### config.mk
export PLATFORM = ihp-sg13g2
export DESIGN_NAME = adaptive_signal_ctrl
export DESIGN_NICKNAME = d
export VERILOG_FILES = /design/src/rtl/adaptive_signal_ctrl.sv
export SDC_FILE = /design/constraint.sdc
export NUM_CORES = 1
export LEC_CHECK = 0
export BUFFER_PORTS_ARGS = -buffer_cell sg13g2_buf_2
export CORE_MARGIN = 20
export CORE_UTILIZATION = 40
export CTS_CLUSTER_SIZE = 5
export DETAILED_ROUTE_END_ITERATION = 12
export GPL_ROUTABILITY_DRIVEN = 0
export PLACE_DENSITY = 0.61
export SYNTH_ARGS = -nofsm -noshare
export SYNTH_HDL_FRONTEND = slang
export SYNTH_SLANG_ARGS = --single-unit
export TNS_END_PERCENT = 30
### constraint.sdc
create_clock -name clk -period 1.8 [get_ports clk]
set_clock_uncertainty 0.15 [all_clocks]
set_input_delay 0.45 -clock clk [delete_from_list [all_inputs] [get_ports clk]]
set_output_delay 0.45 -clock clk [all_outputs]
set_load 0.02 [all_outputs]
### src/rtl/adaptive_signal_ctrl.sv
// Adaptive intersection controller: queue-scaled green times, skippable left-turn and walk
// phases, all-red clearance and level-driven emergency pre-emption, stepped by a 1 s tick.
module adaptive_signal_ctrl #(
    parameter int CNT_W      = 3,
    parameter int TIME_W     = 6,
    parameter int MORE_TH    = 4,
    parameter int T_MG_BASE  = 20,
    parameter int T_MG_LONG  = 25,
    parameter int T_MG_SHORT = 15,
    parameter int T_SG_BASE  = 10,
    parameter int T_SG_LONG  = 15,
    parameter int T_SG_SHORT = 5,
    parameter int T_PG_BASE  = 10,
    parameter int T_PG_LONG  = 20,
    parameter int T_L        = 6,
    parameter int T_Y        = 3,
    parameter int T_AR       = 1
) (
    input  logic              clk,
    input  logic              rst,
    input  logic              tick,
    input  logic [CNT_W-1:0]  main_num,
    input  logic [CNT_W-1:0]  left_num,
    input  logic [CNT_W-1:0]  sec_num,
    input  logic [CNT_W-1:0]  p_num,
    input  logic              m_emergency,
    input  logic              s_emergency,
    output logic [3:0]        m_LRYG,
    output logic [2:0]        s_RYG,
    output logic              ped,
    output logic [3:0]        phase,
    output logic [TIME_W-1:0] remain
);

    typedef enum logic [3:0] {
        ST_AR    = 4'd0,
        ST_M_G   = 4'd1,
        ST_M_Y   = 4'd2,
        ST_M_L   = 4'd3,
        ST_S_G   = 4'd4,
        ST_S_Y   = 4'd5,
        ST_P_G   = 4'd6,
        ST_EMG_M = 4'd7,
        ST_EMG_S = 4'd8
    } state_t;

    localparam logic [31:0] MORE_TH_U = MORE_TH;

    function automatic bit fits(input int t);
        return (t >= 0) && (t < (1 << TIME_W));
    endfunction

    if (!(fits(T_MG_BASE) && fits(T_MG_LONG) && fits(T_MG_SHORT) &&
          fits(T_SG_BASE) && fits(T_SG_LONG) && fits(T_SG_SHORT) &&
          fits(T_PG_BASE) && fits(T_PG_LONG) && fits(T_L) && fits(T_Y) && fits(T_AR))) begin : g_bad_duration
        $error("adaptive_signal_ctrl: a phase duration does not fit in TIME_W bits");
    end

    // Phase length chosen at entry; emergency phases are untimed and park at zero.
    function automatic logic [TIME_W-1:0] dur_of(input state_t st, input logic m_more,
                                                 input logic s_more, input logic p_more);
        logic [TIME_W-1:0] d;
        case (st)
            ST_AR:  d = TIME_W'(T_AR);
            ST_M_G: begin
                if (m_more)                d = TIME_W'(T_MG_LONG);
                else if (s_more || p_more) d = TIME_W'(T_MG_SHORT);
                else                       d = TIME_W'(T_MG_BASE);
            end
            ST_M_Y: d = TIME_W'(T_Y);
            ST_M_L: d = TIME_W'(T_L);
            ST_S_G: begin
                if (s_more)      d = TIME_W'(T_SG_LONG);
                else if (m_more) d = TIME_W'(T_SG_SHORT);
                else             d = TIME_W'(T_SG_BASE);
            end
            ST_S_Y: d = TIME_W'(T_Y);
            ST_P_G: d = p_more ? TIME_W'(T_PG_LONG) : TIME_W'(T_PG_BASE);
            ST_EMG_M, ST_EMG_S: d = {TIME_W{1'b0}};
            default: d = TIME_W'(T_AR);
        endcase
        if ((d == {TIME_W{1'b0}}) && (st != ST_EMG_M) && (st != ST_EMG_S)) begin
            d = TIME_W'(1);
        end
        return d;
    endfunction

    // Lamp pattern {m_LRYG, s_RYG, ped} for a state; unknown codes show all-red.
    function automatic logic [7:0] lamps_of(input state_t st);
        logic [7:0] l;
        case (st)
            ST_M_G, ST_EMG_M: l = {4'b0001, 3'b100, 1'b0};
            ST_M_Y:           l = {4'b0010, 3'b100, 1'b0};
            ST_M_L:           l = {4'b1100, 3'b100, 1'b0};
            ST_S_G, ST_EMG_S: l = {4'b0100, 3'b001, 1'b0};
            ST_S_Y:           l = {4'b0100, 3'b010, 1'b0};
            ST_P_G:           l = {4'b0100, 3'b100, 1'b1};
            default:          l = {4'b0100, 3'b100, 1'b0};
        endcase
        return l;
    endfunction

    state_t              state_r, nxt_r, state_s, nxt_s;
    logic [TIME_W-1:0]   remain_r, remain_s;
    logic                pend_m_r, pend_s_r, pend_m_s, pend_s_s;
    logic                load_s, dec_s;
    logic [7:0]          lamps_s;

    wire eff_m_s    = m_emergency;
    wire eff_s_s    = s_emergency & ~m_emergency;
    wire expire_s   = tick & (remain_r <= TIME_W'(1));
    wire m_more_s   = 32'(main_num) >= MORE_TH_U;
    wire s_more_s   = 32'(sec_num)  >= MORE_TH_U;
    wire p_more_s   = 32'(p_num)    >= MORE_TH_U;

    // Next-state, timer and pending-emergency computation.
    always_comb begin
        state_s  = state_r;
        nxt_s    = nxt_r;
        remain_s = remain_r;
        pend_m_s = pend_m_r;
        pend_s_s = pend_s_r;
        load_s   = 1'b0;
        dec_s    = 1'b0;
        case (state_r)
            ST_AR: begin
                if (eff_m_s)      pend_m_s = 1'b1;
                else if (eff_s_s) pend_s_s = 1'b1;
                else              pend_m_s = pend_m_r;
                if (expire_s) begin
                    load_s = 1'b1;
                    if (pend_m_s)      state_s = ST_EMG_M;
                    else if (pend_s_s) state_s = ST_EMG_S;
                    else               state_s = nxt_r;
                end else begin
                    dec_s = tick;
                end
            end
            ST_M_G: begin
                if (eff_m_s) begin
                    state_s = ST_M_G;
                end else if (eff_s_s) begin
                    state_s  = ST_M_Y;
                    load_s   = 1'b1;
                    pend_s_s = 1'b1;
                end else if (expire_s) begin
                    state_s = ST_M_Y;
                    load_s  = 1'b1;
                end else begin
                    dec_s = tick;
                end
            end
            ST_M_Y, ST_S_Y: begin
                if (eff_m_s)      pend_m_s = 1'b1;
                else if (eff_s_s) pend_s_s = 1'b1;
                else              pend_s_s = pend_s_r;
                if (expire_s) begin
                    state_s = ST_AR;
                    load_s  = 1'b1;
                    if (state_r == ST_M_Y) nxt_s = (left_num != {CNT_W{1'b0}}) ? ST_M_L : ST_S_G;
                    else                   nxt_s = (p_num != {CNT_W{1'b0}}) ? ST_P_G : ST_M_G;
                end else begin
                    dec_s = tick;
                end
            end
            ST_M_L, ST_P_G: begin
                if (eff_m_s || eff_s_s || expire_s) begin
                    state_s  = ST_AR;
                    load_s   = 1'b1;
                    nxt_s    = (state_r == ST_M_L) ? ST_S_G : ST_M_G;
                    pend_m_s = pend_m_r | eff_m_s;
                    pend_s_s = pend_s_r | eff_s_s;
                end else begin
                    dec_s = tick;
                end
            end
            ST_S_G: begin
                if (eff_m_s) begin
                    state_s  = ST_S_Y;
                    load_s   = 1'b1;
                    pend_m_s = 1'b1;
                end else if (eff_s_s) begin
                    state_s = ST_S_G;
                end else if (expire_s) begin
                    state_s = ST_S_Y;
                    load_s  = 1'b1;
                end else begin
                    dec_s = tick;
                end
            end
            ST_EMG_M: begin
                if (!m_emergency) begin
                    state_s = ST_M_Y;
                    load_s  = 1'b1;
                end else begin
                    state_s = ST_EMG_M;
                end
            end
            ST_EMG_S: begin
                // A main request overrides an active secondary pre-emption via the secondary yellow.
                if (m_emergency) begin
                    state_s  = ST_S_Y;
                    load_s   = 1'b1;
                    pend_m_s = 1'b1;
                end else if (!s_emergency) begin
                    state_s = ST_S_Y;
                    load_s  = 1'b1;
                end else begin
                    state_s = ST_EMG_S;
                end
            end
            default: begin
                state_s  = ST_AR;
                nxt_s    = ST_M_G;
                load_s   = 1'b1;
                pend_m_s = 1'b0;
                pend_s_s = 1'b0;
            end
        endcase
        if (load_s) begin
            remain_s = dur_of(state_s, m_more_s, s_more_s, p_more_s);
            if (state_s == ST_EMG_M)      pend_m_s = 1'b0;
            else if (state_s == ST_EMG_S) pend_s_s = 1'b0;
            else                          pend_m_s = pend_m_s;
        end else if (dec_s) begin
            remain_s = remain_r - TIME_W'(1);
        end else begin
            remain_s = remain_r;
        end
        lamps_s = lamps_of(state_s);
    end

    // State, timer and registered lamp outputs.
    always_ff @(posedge clk) begin
        if (rst) begin
            state_r                 <= ST_AR;
            nxt_r                   <= ST_M_G;
            remain_r                <= dur_of(ST_AR, 1'b0, 1'b0, 1'b0);
            pend_m_r                <= 1'b0;
            pend_s_r                <= 1'b0;
            {m_LRYG, s_RYG, ped}    <= lamps_of(ST_AR);
        end else begin
            state_r                 <= state_s;
            nxt_r                   <= nxt_s;
            remain_r                <= remain_s;
            pend_m_r                <= pend_m_s;
            pend_s_r                <= pend_s_s;
            {m_LRYG, s_RYG, ped}    <= lamps_s;
        end
    end

    assign phase  = state_r;
    assign remain = remain_r;

endmodule

### ihp-sg13g2_excerpts/config.mk
# From ihp-sg13g2/config.mk (excerpt)
# The design's config.mk overrides what is set with ?=.
export DONT_USE_CELLS += \
sg13g2_lgcp_1 \
sg13g2_sighold \
sg13g2_slgcp_1 \
sg13g2_dfrbp_2
export MIN_ROUTING_LAYER    ?= Metal2
export MAX_ROUTING_LAYER    ?= Metal5
### ihp-sg13g2_excerpts/tech.lef
# From ihp-sg13g2/lef/sg13g2_tech.lef (excerpt)
LAYER Metal1
  TYPE ROUTING ;
  DIRECTION HORIZONTAL ;
  PITCH 0.42 ;
  WIDTH 0.16 ;
END Metal1
LAYER Metal2
  TYPE ROUTING ;
  DIRECTION VERTICAL ;
  PITCH 0.48 ;
  WIDTH 0.20 ;
END Metal2
LAYER Metal3
  TYPE ROUTING ;
  DIRECTION HORIZONTAL ;
  PITCH 0.42 ;
  WIDTH 0.20 ;
END Metal3
LAYER Metal4
  TYPE ROUTING ;
  DIRECTION VERTICAL ;
  PITCH 0.48 ;
  WIDTH 0.20 ;
END Metal4
LAYER Metal5
  TYPE ROUTING ;
  DIRECTION HORIZONTAL ;
  PITCH 0.42 ;
  WIDTH 0.20 ;
END Metal5
# From ihp-sg13g2/lef/sg13g2_stdcell.lef (excerpt)
SITE CoreSite
  CLASS CORE ;
  SIZE 0.48 BY 3.78 ;
END CoreSite
### ihp-sg13g2_excerpts/setRC.tcl
# From ihp-sg13g2/setRC.tcl (excerpt)
# kohm/um and pF/um, for estimates until the routed wires are extracted.
set_layer_rc -layer Metal2 -resistance 2.53519E-03 -capacitance 1.69121E-04
set_layer_rc -layer Metal3 -resistance 1.54329E-03 -capacitance 1.82832E-04
set_layer_rc -layer Metal4 -resistance 6.31424E-04 -capacitance 1.66454E-04
set_layer_rc -layer Metal5 -resistance 6.84051E-04 -capacitance 8.57431E-05
set_wire_rc -signal -resistance 2.07259E-03 -capacitance 1.73072E-04
set_wire_rc -clock -resistance 2.48603E-03 -capacitance 1.44812E-04
### ihp-sg13g2_excerpts/cells.lib
/* Excerpt of the cell library that the flow read, with its values unchanged. Cells: for some kinds
   of gate, the type with the most instances after synthesis of the first run. It also covers part
   of the worst setup path after layout of the first run. Delay tables are given for some arcs of
   that path, cut to the rows and columns near its slews and loads. Where several tables fit an
   arc's edges, the slowest sets its delay; tables that set no delay on this path are left out.
   Other cells, attributes and tables are omitted. */
/* ihp-sg13g2/lib/sg13g2_stdcell_typ_1p20V_25C.lib */
library (sg13g2_stdcell_typ_1p20V_25C) {
  delay_model : table_lookup;
  capacitive_load_unit (1,pf);
  leakage_power_unit : "1pW";
  time_unit : "1ns";
  voltage_unit : "1V";
  nom_temperature : 25;
  nom_voltage : 1.2;
  operating_conditions (sg13g2_stdcell_typ_1p20V_25C) {
    process : 1;
    temperature : 25;
    voltage : 1.2;
  }
  lu_table_template (TIMING_DELAY_7x7ds1) {
    variable_1 : input_net_transition;
    variable_2 : total_output_net_capacitance;
  }
  cell (sg13g2_a21oi_1) {
    area : 9.072;
    cell_leakage_power : 114.477;
    pin (Y) {
      direction : "output";
      function : "!((A1*A2)+B1)";
      max_capacitance : 0.3;
    }
    pin (A1) {
      direction : "input";
      capacitance : 0.00301392;
    }
    pin (A2) {
      direction : "input";
      capacitance : 0.00304949;
    }
    pin (B1) {
      direction : "input";
      capacitance : 0.00287829;
    }
  }
  cell (sg13g2_a221oi_1) {
    area : 14.5152;
    pin (Y) {
      direction : "output";
      function : "!((A1*A2)+(B1*B2)+C1)";
      max_capacitance : 0.3;
      timing () {
        related_pin : "C1";
        timing_sense : negative_unate;
        timing_type : combinational;
        when : "(!A1 * !A2 * B1 * !B2)";
        cell_rise (TIMING_DELAY_7x7ds1) {
          index_1 ("0.0186, 0.0966");
          index_2 ("0.001, 0.0234");
          values ( \
            "0.0608354, 0.227885", \
            "0.0892334, 0.26018" \
          );
        }
      }
    }
    pin (A1) {
      direction : "input";
      capacitance : 0.00296655;
    }
    pin (A2) {
      direction : "input";
      capacitance : 0.00300247;
    }
    pin (B1) {
      direction : "input";
      capacitance : 0.00292453;
    }
    pin (B2) {
      direction : "input";
      capacitance : 0.00302059;
    }
    pin (C1) {
      direction : "input";
      capacitance : 0.0028559;
    }
  }
  cell (sg13g2_and3_1) {
    area : 12.7008;
    pin (X) {
      direction : "output";
      function : "(A*B*C)";
      max_capacitance : 0.3;
      timing () {
        related_pin : "C";
        timing_sense : positive_unate;
        timing_type : combinational;
        cell_fall (TIMING_DELAY_7x7ds1) {
          index_1 ("0.0186, 0.0966");
          index_2 ("0.001, 0.0234, 0.039");
          values ( \
            "0.0691248, 0.127808, 0.163167", \
            "0.107598, 0.167, 0.202496" \
          );
        }
      }
    }
    pin (A) {
      direction : "input";
      capacitance : 0.00253572;
    }
    pin (B) {
      direction : "input";
      capacitance : 0.00251441;
    }
    pin (C) {
      direction : "input";
      capacitance : 0.00252248;
    }
  }
  cell (sg13g2_buf_2) {
    area : 9.072;
    pin (X) {
      direction : "output";
      function : "A";
      max_capacitance : 0.6;
      timing () {
        related_pin : "A";
        timing_sense : positive_unate;
        timing_type : combinational;
        cell_fall (TIMING_DELAY_7x7ds1) {
          index_1 ("0.0186, 0.0966");
          index_2 ("0.001, 0.0468, 0.078");
          values ( \
            "0.0610477, 0.122568, 0.157706", \
            "0.0973287, 0.160149, 0.195372" \
          );
        }
      }
    }
    pin (A) {
      direction : "input";
      capacitance : 0.00261926;
    }
  }
  cell (sg13g2_dfrbpq_1) {
    area : 48.9888;
    cell_leakage_power : 510.516;
    pin (Q) {
      direction : "output";
      function : "IQ";
      max_capacitance : 0.3;
    }
    pin (CLK) {
      direction : "input";
      capacitance : 0.00276968;
    }
    pin (D) {
      direction : "input";
      capacitance : 0.00141962;
    }
    pin (RESET_B) {
      direction : "input";
      capacitance : 0.00508666;
    }
    ff (IQ,IQN) {
      clear : "RESET_B'";
      clocked_on : "CLK";
      next_state : "D";
    }
  }
  cell (sg13g2_nand2_1) {
    area : 7.2576;
    pin (Y) {
      direction : "output";
      function : "!(A*B)";
      max_capacitance : 0.3;
      timing () {
        related_pin : "A";
        timing_sense : negative_unate;
        timing_type : combinational;
        cell_fall (TIMING_DELAY_7x7ds1) {
          index_1 ("0.0186, 0.0966, 0.174");
          index_2 ("0.001, 0.0234");
          values ( \
            "0.0301493, 0.124142", \
            "0.0529312, 0.165599", \
            "0.0657727, 0.201198" \
          );
        }
      }
    }
    pin (A) {
      direction : "input";
      capacitance : 0.00288593;
    }
    pin (B) {
      direction : "input";
      capacitance : 0.00297812;
    }
  }
  cell (sg13g2_nor2_1) {
    area : 7.2576;
    cell_leakage_power : 82.9235;
    pin (Y) {
      direction : "output";
      function : "!(A+B)";
      max_capacitance : 0.3;
    }
    pin (A) {
      direction : "input";
      capacitance : 0.00304068;
    }
    pin (B) {
      direction : "input";
      capacitance : 0.00291906;
    }
  }
  cell (sg13g2_nor4_1) {
    area : 10.8864;
    pin (Y) {
      direction : "output";
      function : "!(A+B+C+D)";
      max_capacitance : 0.3;
      timing () {
        related_pin : "D";
        timing_sense : negative_unate;
        timing_type : combinational;
        cell_rise (TIMING_DELAY_7x7ds1) {
          index_1 ("0.0186, 0.0966");
          index_2 ("0.001, 0.0234, 0.039");
          values ( \
            "0.0712824, 0.340684, 0.524092", \
            "0.0957404, 0.36616, 0.550425" \
          );
        }
      }
    }
    pin (A) {
      direction : "input";
      capacitance : 0.00298675;
    }
    pin (B) {
      direction : "input";
      capacitance : 0.003003;
    }
    pin (C) {
      direction : "input";
      capacitance : 0.00297233;
    }
    pin (D) {
      direction : "input";
      capacitance : 0.00283259;
    }
  }
  cell (sg13g2_o21ai_1) {
    area : 9.072;
    cell_leakage_power : 126.64;
    pin (Y) {
      direction : "output";
      function : "!((A1+A2)*B1)";
      max_capacitance : 0.3;
      timing () {
        related_pin : "A2";
        timing_sense : negative_unate;
        timing_type : combinational;
        cell_rise (TIMING_DELAY_7x7ds1) {
          index_1 ("0.0186, 0.0966");
          index_2 ("0.001, 0.0234, 0.039");
          values ( \
            "0.0584838, 0.216364, 0.323736", \
            "0.0878974, 0.251992, 0.359716" \
          );
        }
      }
    }
    pin (A1) {
      direction : "input";
      capacitance : 0.00337155;
    }
    pin (A2) {
      direction : "input";
      capacitance : 0.0033406;
    }
    pin (B1) {
      direction : "input";
      capacitance : 0.00320963;
    }
  }
}
# [Use of the excerpt's cells after synthesis of the first run]
[synth_cell_usage] cell_type="dfrbpq_1" count=23 area_um2=1126.7
[synth_cell_usage] cell_type="nor2_1" count=21 area_um2=152.4
[synth_cell_usage] cell_type="a21oi_1" count=17 area_um2=154.2
[synth_cell_usage] cell_type="o21ai_1" count=14 area_um2=127.0
[synth_cell_usage] cell_type="nand2_1" count=14 area_um2=101.6
[synth_cell_usage] cell_type="a221oi_1" count=7 area_um2=101.6
[synth_cell_usage] cell_type="nor4_1" count=6 area_um2=65.3
[synth_cell_usage] cell_type="and3_1" count=4 area_um2=50.8
[synth_cell_usage] cell_type="buf_2" count=3 area_um2=27.2
[synth_cell_usage] cell_type="other types (25)" count=114 area_um2=1242.7
[synth_cell_usage] cell_type="total" count=223 area_um2=3149.6

# [Cell delays on the worst setup path of the routed design of the first run]
# Loads are pin plus wire capacitance. Wire resistance can move a delay away from a plain table lookup.
[layout_launch] path_kind="input -> register" port_arrival_ns=0.4500
[layout_path_arcs] cell_type="buf_2" pins="A->X" edge_in_out="fall->fall" wire_delay_in_ns=0.0000 input_transition_ns=0.0001 output_load_pF=0.0061 cell_delay_ns=0.0593
[layout_path_arcs] cell_type="nor2b_2" pins="B_N->Y" edge_in_out="fall->fall" wire_delay_in_ns=0.0000 input_transition_ns=0.0221 output_load_pF=0.0101 cell_delay_ns=0.0836
[layout_path_arcs] cell_type="and3_1" pins="C->X" edge_in_out="fall->fall" wire_delay_in_ns=0.0001 input_transition_ns=0.0357 output_load_pF=0.0172 cell_delay_ns=0.1202
[layout_path_arcs] cell_type="buf_8" pins="A->X" edge_in_out="fall->fall" wire_delay_in_ns=0.0001 input_transition_ns=0.0639 output_load_pF=0.0301 cell_delay_ns=0.0948
[layout_path_arcs] cell_type="o21ai_1" pins="A2->Y" edge_in_out="fall->rise" wire_delay_in_ns=0.0004 input_transition_ns=0.0276 output_load_pF=0.0121 cell_delay_ns=0.1404
[layout_path_arcs] cell_type="nand2_1" pins="A->Y" edge_in_out="rise->fall" wire_delay_in_ns=0.0000 input_transition_ns=0.1494 output_load_pF=0.0046 cell_delay_ns=0.0823
[layout_path_arcs] cell_type="a221oi_1" pins="C1->Y" edge_in_out="fall->rise" wire_delay_in_ns=0.0000 input_transition_ns=0.0594 output_load_pF=0.0182 cell_delay_ns=0.2052
[layout_path_arcs] cell_type="buf_1" pins="A->X" edge_in_out="rise->rise" wire_delay_in_ns=0.0002 input_transition_ns=0.2827 output_load_pF=0.0095 cell_delay_ns=0.1504
[layout_path_arcs] cell_type="nor3_1" pins="B->Y" edge_in_out="rise->fall" wire_delay_in_ns=0.0001 input_transition_ns=0.0545 output_load_pF=0.0064 cell_delay_ns=0.0544
[layout_path_arcs] cell_type="nor4_1" pins="D->Y" edge_in_out="fall->rise" wire_delay_in_ns=0.0001 input_transition_ns=0.0422 output_load_pF=0.0070 cell_delay_ns=0.1506
[layout_capture] t_arrival_ns=1.5923 required_time_ns=1.6796 setup_slack_ns=0.0873

==> results of run 1 <==
## power by group
group / internal [mW] / switching, mW / total (mW)
sequential: 0.864 / 0.0778 / 0.942
clock: 0.104 / 0.114 / 0.218
combinational: 0.659 / 0.820 / 1.48
total: 1.63 / 1.01 / 2.64
## layer usage
layer	global-route usage [%]	share of wire [%]	vias to the layer above
Metal5	0	0	-
Metal4	0.144	3.0	0
Metal3	10.2	46	28
Metal2	13.9	51	811
Metal1	-	-	984
## cells in the mapped netlist (5+ instances only)
| cell | count |
|---|---|
| nor2_1 | 21 |
| a22oi_1 | 5 |
| nand2b_1 | 11 |
| or2_1 | 6 |
| and2_1 | 6 |
| a21oi_1 | 17 |
| nor4_1 | 6 |
| nand2_1 | 14 |
| nor3_1 | 14 |
| buf_4 | 7 |
| inv_1 | 10 |
| dfrbpq_1 | 23 |
| nor2b_1 | 8 |
| nand3_1 | 6 |
| o21ai_1 | 14 |
| a221oi_1 | 7 |
| a21o_1 | 11 |
## repair_timing
| item | in CTS | in global routing |
|---|---|---|
| setup buffers | 0 | 2 |
| resized for setup | 0 | 5 |
| endpoints found under the setup margin | 0 | 13 |
| endpoints found under the hold margin | 0 | 0 |
## how the worst max path moves through the flow
| stage | startpoint | end | slack (ns) | depth (start not counted) |
|---|---|---|---|---|
| 3_5_place_dp | tick | remain[4] | -0.10 | 8 |
| 3_3_place_gp | s_emergency | remain[4] | -0.10 | 8 |
| 5_1_grt | phase[1] | remain[2] | -0.02 | 9 |
| 2_1_floorplan | tick | remain[4] | 0.08 | 8 |
| 6_report | tick | pend_m_r | 0.09 | 10 |
| 4_1_cts | phase[2] | remain[4] | 0.05 | 9 |
## registers in the layout, summed over array words and instances, names as in the netlist
name and count:
nxt_r 3, phase 4, ped 1, pend_m_r 1, m_LRYG 4, pend_s_r 1
remain 6, s_RYG 3
## cells by family after synthesis
| family | after synthesis |
|---|---|
| simple gates | 116 |
| xor+xnor | 4 |
| compound gates | 54 |
| buf+inv | 25 |
| flops | 23 |
| other cells | 1 |
## final cells by class
| class | instances | area [um2] | share of cell area (%) |
|---|---|---|---|
| clock buffer | 5 | 72.6 | 1.85 |
| clock inverter | 1 | 5.44 | 0.139 |
| inverter | 10 | 54.4 | 1.39 |
| multi-input combinational | 174 | 1750 | 44.5 |
| sequential | 23 | 1130 | 28.8 |
| tie | 23 | 167 | 4.26 |
| timing repair buffer | 87 | 746 | 19.0 |
## metrics by stage
step	cells	total power, mW	setup TNS (ns)	instance area, um2	hold WS [ns]
after floorplan	245	1.97	0	3310	0.129
after global routing	323	2.82	-0.0626	3920	0.181
after detailed placement	315	2.38	-0.787	3810	0.150
final	323	2.64	0	3920	0.156
after global placement	315	2.36	-0.707	3810	0.140
after CTS	321	2.60	0	3880	0.163
## worst min-delay path: stages, from the launching register on
cell	delay (ns)
dfrbpq_1	0.19
nand3b_1	0.05
a21oi_1	0.03
==> results.tsv, run 1 <==
stage	metric	value	unit
run_status	outcome	complete, no violations	
routing	Metal4 wire length	212	um
synth	largest family of logic cells by synthesized area	simple AND/OR/NAND/NOR gates	
synth	post-synth top area share	35.8	%
routing	wl on Metal2	3640	um
synth	mux cell area share after synthesis	0	%
sta	Final Setup Violations	0	
floorplan	core area	7340	um2
synth	Syn. warnings	1	
sta	fin worst setup slack	0.0873	ns
routing	Final ANT Viol Nets	0	
floorplan	I/O Pins	35	
routing	via count	1823	
floorplan	Taps Inserted	0	
worst_setup_path	Arrival @ worst endpoint	1.59	ns
placed_design	worst slack, placed	-0.102	ns
floorplan	Die W	129	um
global_routing	initial antenna violation count	0	
sta	Final period util	95.1	%
cells_and_area	proportion of layout cells with a drive suffix above 1	16.7	%
worst_setup_path	CP Class	input port to flop	
power	LEAKAGE	223	nW
routing	average wire per standard cell	21.9	um
cts	CTS Sinks	23	
synth	synthesized flop and latch total	23	
job	max-cap violations	0	
sta	slew of the pin with the lowest slew margin	0.283	ns
cells_and_area	Final nets	341	
worst_hold_path	Hold Path Origin	remain[5]	
floorplan	FP Rows	22	
power	Peak VDD IR	6.90	mV
cts	clk buf depth	2	
worst_setup_path	CP required	1.68	ns
placed_design	port bufs	30	
routing	routed wire length	7070	um
sta	Slew Viols, Final	0	
synth	post-synthesis compound-gate area fraction	18.3	%
power	PwrDens	673	nW/um2
worst_setup_path	CP top delay family	simple AND/OR/NAND/NOR gates	
cts	CTS tree	done	
synth	Synth cell types	34	
synth	simple-gate share of the synthesized area	34.8	%
global_routing	global-route wire length before repair	11000	um
routing	Via density	5.64	
worst_setup_path	critical path's largest stage delay	0.21	ns
routing	DRT iter0 DRCs	84	
cells_and_area	Filler Cells Inserted	469	
synth	XOR/XNOR Fraction of Synth Area	1.84	%
synth	Main synth FF type	dfrbpq_1	
synth	ranking of synthesized cells by area	dfrbpq_1 (36%), a21oi_1 (4.9%), nor2_1 (4.8%)	
global_routing	largest net degree at the start of global routing	9	
worst_hold_path	type of the worst min-delay path	flop to flop	
worst_setup_path	worst r2r path cells	9	
floorplan	Die Y	129	um
cts	clk slew on worst S/H paths	0.04	ns
synth	dominant cell type by area after synthesis	dfrbpq_1	
cts	later-pin clock latency in the skew report	0.19	ns
worst_setup_path	CP Capture Type	flop	
cells_and_area	Layout Utilization	53.4	%
cts	CTS Buf Count	5	
cells_and_area	most frequent cells in the layout	buf_1 (46), buf_2 (37), tiehi (23)	
worst_setup_path	critical path peak fanout	5	
cts	Root Buffer Master	buf_4	
worst_hold_path	Worst Hold End	remain[5]	
worst_setup_path	capturing point of the worst reg2reg path	pend_m_r	
worst_setup_path	R2R Setup Slk	0.09	ns
global_routing	vias in the first global route	1877	
worst_setup_path	Critical Path Start Type	input port	
synth	mapped cell area	3150	um2
worst_setup_path	Crit-path slowest cell	a221oi_1	
placed_design	dpl hpwl	5650	um
worst_setup_path	critical-path cell list	buf_2, nor2b_2, and3_1, buf_8, o21ai_1, nand2_1, a221oi_1, buf_1, nor3_1, nor4_1	
sta	max-fanout violation count	0	
sta	Max Clock Freq	584	MHz
cells_and_area	P&R area growth vs syn	24.4	%
synth	Mapped Cells	223	
global_routing	gr usage total	5.94	%
sta	slew margin rel.	88.7	%
routing	Routed Metal3 length	3220	um
cells_and_area	most common cell after layout, fill and taps aside	buf_1	
global_routing	grt ovf	0	
floorplan	die footprint	16600	um2
synth	register area share after synthesis	35.8	%
worst_hold_path	hold path depth	2	
sta	final hold viol count	0	
cts	CTS HTree Levels	2	
worst_setup_path	CP Buf/Inv Count	3	
worst_setup_path	Crit Reg-Reg Startpoint	phase[2]	
sta	fin crit period	1.71	ns
cells_and_area	antenna cells	0	
cts	CTS Hold Buffers Added	0	
routing	Pre-antenna DRT Iters	4	
floorplan	Initial Util	42.9	%
synth	synthesized area per cell	14.1	um2
routing	DRC Markers	0	
(Power assumes the default switching activity.)
==> inputs of run 2 (changes only) <==
--- a/config.mk
+++ b/config.mk
@@ -5,6 +5,7 @@
 export SDC_FILE = /design/constraint.sdc
 export NUM_CORES = 1
 export LEC_CHECK = 0
+export ABC_AREA = 1
 export BUFFER_PORTS_ARGS = -buffer_cell sg13g2_buf_2
 export CORE_MARGIN = 20
 export CORE_UTILIZATION = 40
==> run 2 against run 1 <==
Sequential cell count did not move. Die area decreased by 3.8%. Clock power about the same. Maximum frequency is 0.63% lower. Hold slack worse by 0.010 ns. First-iteration DRC count up 8.3%. Global-route usage shrank 0.51 points. Sequential power increased by 3.9%. Critical path depth up 5.
==> results.tsv, run 2 <==
stage	metric	value	unit
run_status	outcome	complete, no violations	
sta	total negative setup slack	0	ns
routing	wl on Metal2	3190	um
routing	average wire per standard cell	17.3	um
sta	fin crit period	1.72	ns
cells_and_area	most common cell after layout, fill and taps aside	nand2_1	
cts	clk slew on worst S/H paths	0.05	ns
cts	later-pin clock latency in the skew report	0.19	ns
sta	Max Clock Freq	580	MHz
worst_setup_path	critical path's largest stage delay	0.12	ns
worst_setup_path	critical path peak fanout	8	
worst_setup_path	Crit Reg-Reg Startpoint	remain[1]	
power	PwrDens	716	nW/um2
synth	Main synth FF type	dfrbpq_1	
cells_and_area	final cell count without fillers	352	
cts	CTS Sinks	23	
cells_and_area	Reg area	1130	um2
placed_design	port bufs	30	
worst_setup_path	CP required	1.72	ns
synth	mux cell area share after synthesis	0	%
cts	CTS Buf Count	5	
cts	clk buf depth	2	
global_routing	gr usage total	5.43	%
power	total power	2.77	mW
global_routing	vias in the first global route	1781	
cells_and_area	antenna cells	0	
synth	Mapped Cells	248	
routing	DRC Markers	0	
worst_setup_path	Arrival @ worst endpoint	1.64	ns
routing	Final ANT Viol Nets	0	
power	LEAKAGE	214	nW
power	Clock Power Share	7.9	%
worst_setup_path	worst r2r path cells	13	
floorplan	Taps Inserted	0	
synth	Synth cell types	24	
sta	WHS	0.146	ns
synth	mapped cell area	2980	um2
floorplan	die footprint	16000	um2
sta	Slew Viols, Final	0	
cells_and_area	Final nets	370	
synth	Syn. warnings	1	
global_routing	grt ovf	0	
worst_hold_path	hold path depth	2	
worst_setup_path	CP Buf/Inv Count	4	
sta	RSZ-0062 raised after global routing	yes	
cells_and_area	proportion of layout cells with a drive suffix above 1	20.7	%
cts	CTS HTree Levels	2	
floorplan	core area	7150	um2
worst_setup_path	Crit path top cell by count	nand2_1	
cts	CTS tree	done	
worst_setup_path	R2R Setup Slk	0.16	ns
synth	ranking of synthesized cells by area	dfrbpq_1 (38%), nand2_1 (14%), nor2_1 (8.5%)	
worst_setup_path	CP Class	input port to flop	
synth	Synth top cells by count	nand2_1 (59), nor2_1 (35), inv_1 (25)	
job	max-cap violations	0	
routing	via count	1784	
sta	slew of the pin with the lowest slew margin	0.196	ns
floorplan	Die Y	126	um
routing	Via density	5.07	
routing	Routed Metal3 length	2810	um
cells_and_area	most frequent cells in the layout	nand2_1 (58), buf_1 (44), nor2_1 (34)	
worst_setup_path	Critical Path Start Type	input port	
synth	synthesized area per cell	12.0	um2
worst_hold_path	Worst Hold End	nxt_r[2]	
worst_hold_path	type of the worst min-delay path	flop to flop	
synth	synthesized flop and latch total	23	
power	Reg power frac	35.4	%
synth	simple-gate share of the synthesized area	45.8	%
placed_design	dpl hpwl	5060	um
floorplan	Initial Util	41.7	%
sta	max-fanout violation count	0	
routing	Metal4 wire length	82	um
worst_setup_path	Crit-path slowest cell	buf_8	
global_routing	largest net degree at the start of global routing	9	
power	NetSw	1.10	mW
floorplan	I/O Pins	35	
global_routing	global-route wire length before repair	9780	um
cells_and_area	area of the multi-input gates	1670	um2
synth	register area share after synthesis	37.8	%
worst_hold_path	Hold Path Origin	nxt_r[2]	
worst_setup_path	CP Capture Type	flop	
worst_setup_path	capturing point of the worst reg2reg path	remain[3]	
global_routing	initial antenna violation count	0	
power	Peak VDD IR	5.36	mV
worst_setup_path	critical-path cell list	buf_2, inv_1, nor2_1, nand3_1, buf_8, nor2_2, nand2_1, nor2b_1, nand2_2, buf_1, nand3_1, nor2b_2, nand2_1, nand2_1, a21oi_1	
sta	Final Setup Violations	0	
power	Comb pwr share	56.7	%
floorplan	Die W	126	um
synth	post-synth top area share	37.8	%
placed_design	placed cells	340	
sta	final hold viol count	0	
cells_and_area	P&R area growth vs syn	29.7	%
cells_and_area	number of flip-flops in the largest register	6	
routing	DRT iter0 DRCs	91	
routing	routed wire length	6090	um
synth	largest family of logic cells by synthesized area	simple AND/OR/NAND/NOR gates	
routing	Pre-antenna DRT Iters	4	
synth	XOR/XNOR Fraction of Synth Area	0	%
worst_setup_path	CP top delay family	simple AND/OR/NAND/NOR gates	
synth	most common cell in the netlist	nand2_1	
cts	Root Buffer Master	buf_4	
synth	dominant cell type by area after synthesis	dfrbpq_1	
sta	Final period util	95.8	%
cells_and_area	Filler Cells Inserted	459	
sta	slew margin rel.	92.2	%
power	Internal Power	1.66	mW
floorplan	FP Rows	22	
power	Switching Fraction	39.9	%
synth	post-synthesis compound-gate area fraction	9.74	%
run 2: cell count changes after synthesis, moves of 5 or more:
cell	delta
nand2_2	+7
nor3_1	-10
nor2_2	+12
inv_1	+15
nor2_1	+14
nand2b_1	-5
buf_4	-6
a221oi_1	-5
nand2_1	+45
a21o_1	-9
a22oi_1	-5
or2_1	-6
nand3_1	+18
run 2: how the worst max path moves through the flow:
stage          cells past startpoint     start        end
2_1_floorplan                     13      tick  remain[3]
3_5_place_dp                      15      tick  remain[3]
3_3_place_gp                      14      tick  remain[2]
5_1_grt                           14  phase[1]  remain[4]
6_report                          15      tick  remain[3]
4_1_cts                           14  phase[1]  remain[2]
run 2: through the flow:
| stage | worst slack (ns) | util [%] | area (um2) |
|---|---|---|---|
| 6_report | 0.0764 | 54.1 | 3860 |
| 5_1_grt | -0.0266 | 54.1 | 3860 |
| 4_1_cts | 0.0613 | 53.1 | 3790 |
| 3_5_place_dp | -0.123 | 52.0 | 3710 |
| 3_3_place_gp | -0.102 | 52.0 | 3710 |
| 2_1_floorplan | 0.121 | - | 3140 |
run 2: layout make-up:
type | instances | share of cell area (%)
timing repair buffer | 78 | 16.8
clock buffer | 5 | 1.88
sequential | 23 | 29.4
clock inverter | 1 | 0.141
multi-input combinational | 193 | 43.1
inverter | 29 | 4.42
tie | 23 | 4.32
run 2: cell families after synthesis:
group,Yosys count
buffers and inverters,31
and+or+nand+nor,163
AOI/OAI and AO/OA,30
DFF,23
other,1
run 2: worst register-to-register path, stage by stage (launching register included):
cell,delay [ns]
dfrbpq_1,0.21
nor2_1,0.09
nand3_1,0.13
buf_8,0.12
nor2_2,0.10
nand2_1,0.12
nor2b_1,0.10
nand2_2,0.07
buf_1,0.09
nand3_1,0.08
nor2b_2,0.10
nand2_1,0.05
nand2_1,0.06
a21oi_1,0.06
run 2: timing repair:
action | in CTS | in global routing
setup buffers | 0 | 6
hold buffers | 0 | 0
resized for setup | 0 | 8
endpoints found under the setup margin | 0 | 6
run 2: metal layers:
layer   share of wire (%)  track usage [%]  vias to the layer above
Metal4                1.3                0                        0
Metal1                  -                -                     1000
Metal3                 46             9.23                       21
Metal5                  0                0                        -
Metal2                 52             13.0                      763
run 2: power by group through the flow:
stage          clock network [mW]  logic (mW)  registers (mW)
2_1_floorplan                   0       0.911            1.04
3_3_place_gp                    0        1.51           0.987
3_5_place_dp                    0        1.52           0.988
4_1_cts                     0.226        1.53           0.979
5_1_grt                     0.246        1.76           0.994
6_report                    0.218        1.57           0.979
